`src/rtl/regfile_mp.sv`:
```
// Parametrised multi-port register file: two write ports (port 1 wins), write-first
// bypassed registered reads, optional hardwired zero register, busy scoreboard, debug tap.
module regfile_mp #(
    parameter int DATA_W   = 16,
    parameter int ADDR_W   = 3,
    parameter int NUM_RD   = 2,
    parameter int ZERO_REG = 1,
    parameter int TAP_IDX  = 7
) (
    input  logic                     clk,
    input  logic                     rst_n,
    input  logic [NUM_RD*ADDR_W-1:0] rd_addr,
    output logic [NUM_RD*DATA_W-1:0] rd_data,
    output logic [NUM_RD-1:0]        rd_busy,
    input  logic                     we0,
    input  logic [ADDR_W-1:0]        wa0,
    input  logic [DATA_W-1:0]        wd0,
    input  logic                     we1,
    input  logic [ADDR_W-1:0]        wa1,
    input  logic [DATA_W-1:0]        wd1,
    input  logic                     rsv_en,
    input  logic [ADDR_W-1:0]        rsv_addr,
    output logic [DATA_W-1:0]        tap_data
);

    localparam int DEPTH = 2 ** ADDR_W;
    localparam logic [ADDR_W-1:0] TAP_A = ADDR_W'(TAP_IDX);

    logic [DATA_W-1:0] regs     [DEPTH];
    logic [DATA_W-1:0] regs_nxt [DEPTH];
    logic [DEPTH-1:0]  busy;
    logic [DEPTH-1:0]  busy_nxt;

    // Post-edge register contents; reads and the tap sample this, which gives write-first bypass.
    always_comb begin
        // NOTE: every comb output is assigned a default first so no path leaves it unassigned, which would infer a latch.
        regs_nxt = regs;
        if (we0) regs_nxt[wa0] = wd0;
        if (we1) regs_nxt[wa1] = wd1;
        if (ZERO_REG != 0) regs_nxt[0] = '0;
    end

    // A new reservation supersedes a same-cycle write-back to that register.
    always_comb begin
        busy_nxt = busy;
        if (we0) busy_nxt[wa0] = 1'b0;
        if (we1) busy_nxt[wa1] = 1'b0;
        if (rsv_en) busy_nxt[rsv_addr] = 1'b1;
        if (ZERO_REG != 0) busy_nxt[0] = 1'b0;
    end

    always_ff @(posedge clk) begin
        if (!rst_n) begin
            // NOTE: the array is cleared by reset on purpose; it is the only initialisation, so no preload is relied on.
            for (int i = 0; i < DEPTH; i++) regs[i] <= '0;
            busy <= '0;
        end else begin
            // NOTE: sequential state uses non-blocking assignments so every flop samples pre-edge values.
            for (int i = 0; i < DEPTH; i++) regs[i] <= regs_nxt[i];
            busy <= busy_nxt;
        end
    end

    always_ff @(posedge clk) begin
        if (!rst_n) begin
            rd_data <= '0;
            rd_busy <= '0;
        end else begin
            for (int k = 0; k < NUM_RD; k++) begin
                rd_data[k*DATA_W +: DATA_W] <= regs_nxt[rd_addr[k*ADDR_W +: ADDR_W]];
                rd_busy[k]                  <= busy_nxt[rd_addr[k*ADDR_W +: ADDR_W]];
            end
        end
    end

    always_ff @(posedge clk) begin
        if (!rst_n) tap_data <= '0;
        else        tap_data <= regs_nxt[TAP_A];
    end

endmodule

```
`config.mk`:
```
export PLATFORM = ihp-sg13g2
export DESIGN_NAME = regfile_mp
export DESIGN_NICKNAME = d
export VERILOG_FILES = /design/src/rtl/regfile_mp.sv
export SDC_FILE = /design/constraint.sdc
export NUM_CORES = 1
export LEC_CHECK = 0
export BUFFER_PORTS_ARGS = -buffer_cell sg13g2_buf_4
export CAP_MARGIN = 0
export CORE_MARGIN = 20
export CORE_UTILIZATION = 56
export CTS_BUF_LIST = sg13g2_buf_8
export DETAILED_ROUTE_END_ITERATION = 12
export HOLD_SLACK_MARGIN = 0.1
export PLACE_DENSITY = 0.8
export SLEW_MARGIN = 20
export SYNTH_ARGS = -nofsm -noshare
export SYNTH_HDL_FRONTEND = slang
export SYNTH_SLANG_ARGS = --single-unit
```
`constraint.sdc`:
```
create_clock -name clk -period 1.1 [get_ports clk]
set_input_delay 0 -clock clk [delete_from_list [all_inputs] [get_ports clk]]
set_output_delay 0 -clock clk [all_outputs]
set_load 0.01 [all_outputs]
```
`ihp-sg13g2_excerpts/config.mk`:
```
# From ihp-sg13g2/config.mk (excerpt)
# The design's config.mk overrides what is set with ?=.
export DONT_USE_CELLS += \
sg13g2_lgcp_1 \
sg13g2_sighold \
sg13g2_slgcp_1 \
sg13g2_dfrbp_2
export IO_PLACER_V ?= Metal2
export IO_PLACER_H ?= Metal3
export MIN_ROUTING_LAYER    ?= Metal2
export MAX_ROUTING_LAYER    ?= Metal5
```
`ihp-sg13g2_excerpts/tech.lef`:
```
# From ihp-sg13g2/lef/sg13g2_tech.lef (excerpt)
LAYER Metal2
  TYPE ROUTING ;
  DIRECTION VERTICAL ;
  PITCH 0.48 ;
  WIDTH 0.20 ;
END Metal2
LAYER Metal3
  TYPE ROUTING ;
  DIRECTION HORIZONTAL ;
  PITCH 0.42 ;
  WIDTH 0.20 ;
END Metal3
LAYER Metal4
  TYPE ROUTING ;
  DIRECTION VERTICAL ;
  PITCH 0.48 ;
  WIDTH 0.20 ;
END Metal4
LAYER Metal5
  TYPE ROUTING ;
  DIRECTION HORIZONTAL ;
  PITCH 0.42 ;
  WIDTH 0.20 ;
END Metal5
# From ihp-sg13g2/lef/sg13g2_stdcell.lef (excerpt)
SITE CoreSite
  CLASS CORE ;
  SIZE 0.48 BY 3.78 ;
END CoreSite
```
`ihp-sg13g2_excerpts/setRC.tcl`:
```
# From ihp-sg13g2/setRC.tcl (excerpt)
# kohm/um and pF/um, for estimates until the routed wires are extracted.
set_layer_rc -layer Metal2 -resistance 2.53519E-03 -capacitance 1.69121E-04
set_layer_rc -layer Metal3 -resistance 1.54329E-03 -capacitance 1.82832E-04
set_layer_rc -layer Metal4 -resistance 6.31424E-04 -capacitance 1.66454E-04
set_layer_rc -layer Metal5 -resistance 6.84051E-04 -capacitance 8.57431E-05
set_wire_rc -signal -resistance 2.07259E-03 -capacitance 1.73072E-04
set_wire_rc -clock -resistance 2.48603E-03 -capacitance 1.44812E-04
```
`ihp-sg13g2_excerpts/cells.lib`:
```
/* Parts of the Liberty data used for synthesis and timing (excerpt, values as in the source).
   Cells: for some kinds of gate, the type with the most total area after synthesis. It also covers
   part of the worst setup path after layout. Some of that path's arcs have their delay table, in
   full. Everything else is left out. */
/* ihp-sg13g2/lib/sg13g2_stdcell_typ_1p20V_25C.lib */
library (sg13g2_stdcell_typ_1p20V_25C) {
  delay_model : table_lookup;
  capacitive_load_unit (1,pf);
  leakage_power_unit : "1pW";
  time_unit : "1ns";
  voltage_unit : "1V";
  nom_temperature : 25;
  nom_voltage : 1.2;
  operating_conditions (sg13g2_stdcell_typ_1p20V_25C) {
    process : 1;
    temperature : 25;
    voltage : 1.2;
  }
  lu_table_template (TIMING_DELAY_7x7ds1) {
    variable_1 : input_net_transition;
    variable_2 : total_output_net_capacitance;
  }
  cell (sg13g2_buf_4) {
    area : 14.5152;
    pin (X) {
      direction : "output";
      function : "A";
      max_capacitance : 1.2;
      timing () {
        related_pin : "A";
        timing_sense : positive_unate;
        timing_type : combinational;
        cell_rise (TIMING_DELAY_7x7ds1) {
          index_1 ("0.0186, 0.0966, 0.174, 0.3294, 0.6408, 1.263, 2.5074");
          index_2 ("0.001, 0.0936, 0.156, 0.2592, 0.432, 0.72, 1.2");
          values ( \
            "0.0708627, 0.146472, 0.190494, 0.262318, 0.382614, 0.582578, 0.915767", \
            "0.112562, 0.189354, 0.233147, 0.305124, 0.425221, 0.625319, 0.958699", \
            "0.142069, 0.221334, 0.264958, 0.336668, 0.456993, 0.657009, 0.989728", \
            "0.186016, 0.270647, 0.313167, 0.384914, 0.504516, 0.704125, 1.03711", \
            "0.250398, 0.343617, 0.387176, 0.458528, 0.576566, 0.774763, 1.10751", \
            "0.343592, 0.452729, 0.497676, 0.567669, 0.685707, 0.882699, 1.21466", \
            "0.476174, 0.609273, 0.659483, 0.731131, 0.84833, 1.04444, 1.3752" \
          );
        }
      }
    }
    pin (A) {
      direction : "input";
      capacitance : 0.00370215;
      rise_capacitance : 0.0038592;
      fall_capacitance : 0.00354511;
    }
  }
  cell (sg13g2_dfrbpq_1) {
    area : 48.9888;
    cell_leakage_power : 510.516;
    pin (Q) {
      direction : "output";
      function : "IQ";
      max_capacitance : 0.3;
    }
    pin (CLK) {
      direction : "input";
      capacitance : 0.00276968;
      rise_capacitance : 0.00296935;
      fall_capacitance : 0.00253673;
    }
    pin (D) {
      direction : "input";
      capacitance : 0.00141962;
      rise_capacitance : 0.00140953;
      fall_capacitance : 0.00142972;
    }
    pin (RESET_B) {
      direction : "input";
      capacitance : 0.00508666;
      rise_capacitance : 0.00509659;
      fall_capacitance : 0.00507838;
    }
    ff (IQ,IQN) {
      clear : "RESET_B'";
      clocked_on : "CLK";
      next_state : "D";
    }
  }
  cell (sg13g2_nand3_1) {
    area : 9.072;
    pin (Y) {
      direction : "output";
      function : "!(A*B*C)";
      max_capacitance : 0.3;
      timing () {
        related_pin : "C";
        timing_sense : negative_unate;
        timing_type : combinational;
        cell_fall (TIMING_DELAY_7x7ds1) {
          index_1 ("0.0186, 0.0966, 0.174, 0.3294, 0.6408, 1.263, 2.5074");
          index_2 ("0.001, 0.0234, 0.039, 0.0648, 0.108, 0.18, 0.3");
          values ( \
            "0.0571511, 0.192513, 0.285443, 0.439264, 0.696317, 1.12471, 1.839", \
            "0.0828929, 0.223763, 0.317191, 0.471129, 0.728545, 1.15743, 1.87152", \
            "0.099889, 0.250183, 0.344842, 0.499122, 0.756678, 1.18554, 1.8998", \
            "0.123249, 0.295429, 0.395541, 0.55316, 0.811579, 1.24064, 1.95658", \
            "0.153729, 0.37037, 0.482429, 0.65214, 0.919915, 1.35218, 2.06685", \
            "0.191117, 0.4857, 0.621321, 0.817591, 1.11162, 1.56554, 2.29138", \
            "0.248953, 0.650458, 0.832689, 1.07665, 1.42319, 1.93123, 2.70611" \
          );
        }
      }
    }
    pin (A) {
      direction : "input";
      capacitance : 0.00287977;
      rise_capacitance : 0.00291574;
      fall_capacitance : 0.0028438;
    }
    pin (B) {
      direction : "input";
      capacitance : 0.00300949;
      rise_capacitance : 0.00311491;
      fall_capacitance : 0.00290407;
    }
    pin (C) {
      direction : "input";
      capacitance : 0.00297917;
      rise_capacitance : 0.00310025;
      fall_capacitance : 0.00285809;
    }
  }
  cell (sg13g2_nor2_1) {
    area : 7.2576;
    cell_leakage_power : 82.9235;
    pin (Y) {
      direction : "output";
      function : "!(A+B)";
      max_capacitance : 0.3;
    }
    pin (A) {
      direction : "input";
      capacitance : 0.00304068;
      rise_capacitance : 0.00301218;
      fall_capacitance : 0.00306918;
    }
    pin (B) {
      direction : "input";
      capacitance : 0.00291906;
      rise_capacitance : 0.00299277;
      fall_capacitance : 0.00284534;
    }
  }
  cell (sg13g2_o21ai_1) {
    area : 9.072;
    cell_leakage_power : 126.64;
    pin (Y) {
      direction : "output";
      function : "!((A1+A2)*B1)";
      max_capacitance : 0.3;
    }
    pin (A1) {
      direction : "input";
      capacitance : 0.00337155;
      rise_capacitance : 0.00346418;
      fall_capacitance : 0.00327892;
    }
    pin (A2) {
      direction : "input";
      capacitance : 0.0033406;
      rise_capacitance : 0.00352754;
      fall_capacitance : 0.00315366;
    }
    pin (B1) {
      direction : "input";
      capacitance : 0.00320963;
      rise_capacitance : 0.00329962;
      fall_capacitance : 0.00311964;
    }
  }
  cell (sg13g2_or3_1) {
    area : 12.7008;
    pin (X) {
      direction : "output";
      function : "(A+B+C)";
      max_capacitance : 0.3;
      timing () {
        related_pin : "A";
        timing_sense : positive_unate;
        timing_type : combinational;
        cell_rise (TIMING_DELAY_7x7ds1) {
          index_1 ("0.0186, 0.0966, 0.174, 0.3294, 0.6408, 1.263, 2.5074");
          index_2 ("0.001, 0.0234, 0.039, 0.0648, 0.108, 0.18, 0.3");
          values ( \
            "0.0645564, 0.132197, 0.175907, 0.247575, 0.367481, 0.566365, 0.897842", \
            "0.105442, 0.173477, 0.217147, 0.288899, 0.408647, 0.608101, 0.939378", \
            "0.133239, 0.202366, 0.245998, 0.317735, 0.437532, 0.636829, 0.968314", \
            "0.174046, 0.245745, 0.289029, 0.360503, 0.480099, 0.67908, 1.01067", \
            "0.231771, 0.310101, 0.353214, 0.424589, 0.543907, 0.742666, 1.07424", \
            "0.308918, 0.400592, 0.444142, 0.51498, 0.633435, 0.831727, 1.16281", \
            "0.411124, 0.523262, 0.569597, 0.641246, 0.760746, 0.959053, 1.28954" \
          );
        }
      }
    }
    pin (A) {
      direction : "input";
      capacitance : 0.00259423;
      rise_capacitance : 0.00260481;
      fall_capacitance : 0.00258366;
    }
    pin (B) {
      direction : "input";
      capacitance : 0.00252763;
      rise_capacitance : 0.00256438;
      fall_capacitance : 0.00249088;
    }
    pin (C) {
      direction : "input";
      capacitance : 0.00240308;
      rise_capacitance : 0.00249939;
      fall_capacitance : 0.00230678;
    }
  }
}
```
* Yosys cells after proc, flatten, opt, wreduce, memory -nomap -nowiden
Cells that the tools add are included.
Storage, ports and cells: output and inout bits 50, input port bits 52, bits in registers 170
Operators by class: reduce and logical (&&, ||, !) cells 5, muxes and demuxes 27, bitwise operators 9, order comparisons 14
Operators by type and width (number):
- 128-bit bitwise mux | 2
- 128-bit two-way mux | 1
- 112-bit two-way mux | 1
- 16-bit binary-select mux with 3-bit select | 2
- 16-bit demux with 3-bit select | 2
- 16-bit two-way mux | 6
- 8-bit two-way mux | 3
- 3-bit by 4-bit less-than comparator with 1-bit output, second input constant | 5
- 8-bit bitwise AND | 2
- 4-bit >= comparator, second input constant | 4
- 3-bit inverter with 4-bit output | 4
- 8-bit inverter | 2
- 1-bit demux with 3-bit select | 3
- 3-bit by 1-bit >= comparator with 1-bit output, second input constant | 3
- 4-bit by 1-bit less-than comparator with 1-bit output, second input constant | 2
- 8-bit bitwise OR | 1
- 1-bit binary-select mux with 3-bit select | 2
- 1-bit logical AND | 5
- 1-bit two-way mux | 5

* Logic depth before layout (Yosys ltp)
depth in word-level cells 13, gate-level depth with buffers 10, mapped depth without buffers 6

* Worst setup path before layout
Ideal clock, no wire load.
path type input to register, from input port wa0[2], to register rd_data[17], buffers on the path 3, data required time 962 ps, arrival 874 ps, cell stages on the path 9, path slack 88 ps, library setup time 138 ps, cells stage by stage buf_8 -> nor2b_1 -> buf_4 -> nand2_2 -> buf_8 -> mux2_1 -> o21ai_1 -> mux2_1 -> a221oi_1
On the way: cells in the longest elaborated chain, start to end 12, elaborated cells between the ends (all ways) 13, classes of those cells 2 x order compare; 9 x mux; 1 x bitwise; 1 x reduce/logical
Ends and longest elaborated chain:
- start: declaration | line 16 | input logic [ADDR_W-1:0] wa0,
- 3-bit inverter with 4-bit output (not written as such) (*) | line 38 | if (we0) regs_nxt[wa0] = wd0;
- 4-bit >= comparator (not written as such) / 4-bit by 1-bit less-than comparator with 1-bit output (equally long branches) | line 38
- 1-bit logical AND (not written as such) | line 38
- 16-bit two-way mux (not written as such) | line 38
- 16-bit demux with 3-bit select (*) | line 38
- 128-bit bitwise mux (*) | line 38
- 128-bit two-way mux (*) | line 38
- 128-bit bitwise mux | line 39 | if (we1) regs_nxt[wa1] = wd1;
- 112-bit two-way mux (*) | line 39
- 16-bit binary-select mux with 3-bit select (*) | line 70 | rd_data[k*DATA_W +: DATA_W] <= regs_nxt[rd_addr[k*ADDR_W +: ADDR_W]];
- 16-bit two-way mux (not written as such) (*) (2 in series) | line 70
- end signal: indexed assignment | line 70
- end: declaration | line 13 | output logic [NUM_RD*DATA_W-1:0] rd_data,
Mark *: on every way between the ends. The rest lies on a longest branch, timed or not. The select of a mux whose other input is x is not followed. A chain may end at the register's enable or synchronous reset.

* Worst setup path in the final report
from input port rd_addr[1], to register rd_data[10]
On the way: cells in the longest elaborated chain, start to end 4
Ends and longest elaborated chain:
- start: declaration | line 12 | input logic [NUM_RD*ADDR_W-1:0] rd_addr,
- 3-bit inverter with 4-bit output (not written as such) | line 70
- 16-bit binary-select mux with 3-bit select | line 70
- 16-bit two-way mux (not written as such) (2 in series) | line 70
Every way passes these cells. The select of a mux whose other input is x is not followed.

* Cells and area after synthesis, for the excerpt's cell types
Instances and area:
- dfrbpq_1 | number 153, area of all instances 7495.3 µm²
- o21ai_1 | number 187, area of all instances 1696.5 µm²
- nor2_1 | number 225, area of all instances 1633.0 µm²
- nand3_1 | number 179, area of all instances 1623.9 µm²
- buf_4 | number 26, area of all instances 377.4 µm²
- or3_1 | number 21, area of all instances 266.7 µm²
- types not in the excerpt (30) | number 652, area of all instances 6821.6 µm²
- total | number 1443, area of all instances 19914.3 µm²

* Cell delays on the worst setup path of the routed design
Extracted parasitics: loads include the wires, and delays are computed at the effective capacitance, not at the whole load.
Launch: path type input to register, input arrival 0.0000 ns
Arcs:
- dlygate4sd3_1 | pins A to X, edge in and out rise to rise, input wire delay 0.0000 ns, input slew 0.0001 ns, output load 0.0044 pF, arc delay 0.3472 ns, arrival at the output 0.3472 ns
- buf_4 | pins A to X, edge in and out rise to rise, input wire delay 0.0000 ns, input slew 0.0394 ns, output load 0.0447 pF, arc delay 0.1170 ns, arrival at the output 0.4642 ns
- nor2b_1 | pins B_N to Y, edge in and out rise to rise, input wire delay 0.0008 ns, input slew 0.0596 ns, output load 0.0125 pF, arc delay 0.1568 ns, arrival at the output 0.6219 ns
- buf_8 | pins A to X, edge in and out rise to rise, input wire delay 0.0002 ns, input slew 0.1187 ns, output load 0.0560 pF, arc delay 0.1219 ns, arrival at the output 0.7440 ns
- buf_2 | pins A to X, edge in and out rise to rise, input wire delay 0.0025 ns, input slew 0.0436 ns, output load 0.0228 pF, arc delay 0.1014 ns, arrival at the output 0.8479 ns
- nand3_1 | pins C to Y, edge in and out rise to fall, input wire delay 0.0002 ns, input slew 0.0566 ns, output load 0.0055 pF, arc delay 0.0975 ns, arrival at the output 0.9456 ns
- a21oi_1 | pins A1 to Y, edge in and out fall to rise, input wire delay 0.0000 ns, input slew 0.0734 ns, output load 0.0186 pF, arc delay 0.1722 ns, arrival at the output 1.1178 ns
- or3_1 | pins A to X, edge in and out rise to rise, input wire delay 0.0005 ns, input slew 0.1938 ns, output load 0.0018 pF, arc delay 0.1408 ns, arrival at the output 1.2591 ns
End of the path: arrival 1.2591 ns, data required time 1.2943 ns, path slack 0.0352 ns

==> flow_metrics.py <==
metrics = {
    "sta": {
        "fmaxAchievable_ghz": 0.939,
        "worst_slew_pin_slew_ns": 0.300,
        "post-route-min-period_ns": 1.06,
        "hold_viol_final": 0,
        "finalSetupViolations": 0,
        "fin_crit_sh_pct": 96.8,
        "rsz0062_at_grt": "no",
        "drv_fanout": 1,
        "holdWs_ns": 0.118,
        "clock-skew-final_ns": 0.00483,
        "max_slew_margin_pct": 88.0,
        "timing.final.max_slew_violations": 0,
        "worst_slack_ns": 0.0352,
    },
    "floorplanning": {
        "rows": 49,
        "start_util_pct": 57.1,
        "taps": 0,
        "io_pins": 102,
        "die-height_um": 229,
        "die_area_sq_um": 52300,
        "core-area_sq_um": 34900,
        "die_w_um": 229,
    },
    "flow_run": {
        "drv_cap": 0,
    },
    "clocking": {
        "htree_levels": 5,
        "clockRootBuffer": "buf_8",
        "cts_made_buffers": 49,
        "tritoncts": "built",
        "clkTransAtPathRegs_ns": 0.03,
        "cts_sinks": 153,
        "clk_latency_ns": 0.31,
        "cts_max_path_buffers": 3,
    },
    "route": {
        "ant_nets": 0,
        "drc": 0,
        "routed_wl_um": 60800,
        "firstDrtPassIters": 5,
        "vias_per_cell": 6.53,
        "dr.first_iter.drc_count": 1187,
        "vias": 13199,
        "wl_per_cell_um": 30.1,
        "wl_metal2_um": 25900,
        "metal4_length_um": 6840,
        "route.metal3.wl_um": 27400,
    },
    "grt": {
        "grt_max_degree": 17,
        "grt_usage_pct": 15.2,
        "grt_pass1_wl_um": 90000,
        "grt_remaining_overflow": 0,
        "grt_pass1_vias": 12258,
        "antenna_found_initial": 0,
    },
    "logic_synthesis": {
        "yosysWarnings": 1,
        "synth_area_sq_um": 19900,
        "synth_cell_types": 36,
        "postSynthAreaPerCell_sq_um": 13.8,
        "synth_compound_area_share_pct": 17.9,
        "synth_xor_area_share_pct": 0.146,
        "ys_seq_area_share_pct": 37.6,
        "synth_cells": 1443,
        "ys_seq_elements": 153,
        "synth_comb_area_leader": "simple AND/OR/NAND/NOR gates",
        "synthMuxAreaShare_pct": 5.12,
        "synth-simple-area-share_pct": 28.5,
    },
    "place": {
        "io_buffers": 101,
        "dp_slack_ns": -0.180,
        "dp_hpwl_um": 47300,
        "gp_congestion": 0.563,
    },
    "cells_and_area": {
        "multi_input_area_sq_um": 10300,
        "antenna_cells": 0,
        "nNetsFinal": 2069,
        "syn_to_final_growth_pct": 32.7,
        "drive_gt1_share_pct": 15.4,
        "ff_latch_area_sq_um": 7500,
        "fill_cells": 1529,
    },
    "worst_setup_path": {
        "startpoint_type": "input pin",
        "critPathKind": "input pin to flip-flop",
        "cp_max_fo": 8,
        "worstPathRequired_ns": 1.29,
        "arrival_ns": 1.26,
        "end_kind": "flip-flop",
        "reg2reg_depth": 6,
    },
    "power_and_ir_drop": {
        "power.density_nw_per_um2": 586,
        "vdd_ir_drop_max_uv": 15600,
        "leakagePower_nw": 734,
        "finalPower_mw": 15.5,
    },
    "worst_hold_path": {
        "hold_depth": 4,
        "hold_path_class": "input pin to flip-flop",
    },
    "outcome": {
        "status": "finished with violations",
        "violations": "max-fanout violations",
    },
}
## repair_timing
item / in CTS / in global routing
endpoints found under the hold margin: 70 / 0
setup endpoints to repair: 0 / 10
hold buffers: 31 / 0
setup buffers: 0 / 2
gates resized for setup: 0 / 6
## through the flow
step                setup TNS [ns]  area, sq um  instances  util, %
detailed placement           -5.10        24700       1933     70.9
finish                           0        26400       2022     75.8
floorplan                        0        21000       1595        -
CTS                              0        26400       2020     75.8
global route                     0        26400       2022     75.8
global placement             -3.56        24700       1933     70.9
## routing by layer
| metal | global-route usage (%) | share of wire, % | vias up |
|---|---|---|---|
| Metal1 | - | - | 6095 |
| Metal2 | 35.1 | 43 | 5935 |
| Metal3 | 24.9 | 45 | 1102 |
| Metal4 | 1.76 | 11 | 67 |
| Metal5 | 0.227 | 1.0 | - |
## path summary, 6_finish.rpt
path | startpoint | slack (ns) | endpoint
setup reg to reg | regs[110]$_SDFF_PN0_ | 0.05 | rd_data[30]$_SDFF_PN0_
hold reg to reg | regs[30]$_SDFF_PN0_ | 0.45 | regs[30]$_SDFF_PN0_
hold / removal | wd0[11] | 0.12 | regs[75]$_SDFF_PN0_
setup / recovery | rd_addr[1] | 0.04 | rd_data[10]$_SDFF_PN0_
## synth_stat cells
cell type	count	area [sq um]
nor2b_2	10	127
a22oi_1	63	683
nand3_1	179	1620
buf_16	1	45.4
nor4_2	1	21.8
mux2_1	52	943
buf_1	97	704
nor2_2	7	76.2
nand2b_1	37	336
nand2_1	20	145
buf_8	21	495
tiehi	1	7.26
dfrbpq_1	153	7500
and2_1	48	435
nand2_2	4	43.5
buf_4	26	377
mux4_1	2	76.2
nor2b_1	19	172
a21o_1	2	25.4
a21oi_1	110	998
or4_1	1	14.5
nor3_1	39	354
o21ai_1	187	1700
nand3b_1	4	50.8
or3_1	21	267
nand4_1	3	32.7
nor2_1	225	1630
nand2b_2	1	14.5
xor2_1	1	14.5
xnor2_1	1	14.5
and4_1	2	29.0
and3_1	7	88.9
a221oi_1	11	160
buf_2	43	390
or2_1	23	209
inv_1	21	114
## cells by family (layout without fill, tap and decap cells)
group | count (synthesis) | after routing
simple gates | 651 | 651
xor+xnor | 2 | 2
buf+inv | 209 | 636
flops | 153 | 153
mux | 54 | 54
compound gates | 373 | 373
other cells | 1 | 153
## flip-flops by register name (all words and copies together) (netlist names)
| register | count |
|---|---|
| busy | 7 |
| tap_data | 16 |
| regs | 96 |
| rd_data | 32 |
| rd_busy | 2 |
## worst max-delay path, stage by stage
cell and delay [ns]:
dlygate4sd3_1 0.35, buf_4 0.12, nor2b_1 0.16, buf_8 0.12, buf_2 0.10, nand3_1 0.10, a21oi_1 0.17, or3_1 0.14
## cell usage in the layout, fill, tap and decap left out, drive strengths merged, types with 28 or more instances in the layout
cell type    synthesis  routed
and2                48      48
inv                 21      28
a22oi               63      63
nor2               232     232
dlygate4sd3          0      30
o21ai              187     187
nor3                39      39
tiehi                1     153
buf                188     577
nand3              179     179
nor2b               29      29
nand2b              38      38
mux2                52      52
a21oi              110     110
dfrbpq             153     153
## area by class of cell
type                            instances  area share, %
Clock buffer                           49           4.37
Inverter                               21          0.432
Sequential cell                       153           28.4
Clock inverter                          7          0.144
Tie cell                              153           4.20
Timing Repair Buffer                  559           23.5
Multi-Input combinational cell       1080           39.0
## where the power goes
group | internal (mW) | switching, mW | total [mW]
Sequential | 7.89 | 0.0715 | 7.96
Clock | 3.28 | 1.86 | 5.13
Combinational | 1.05 | 1.35 | 2.40
Note: power is estimated with default switching activity, not from simulation.
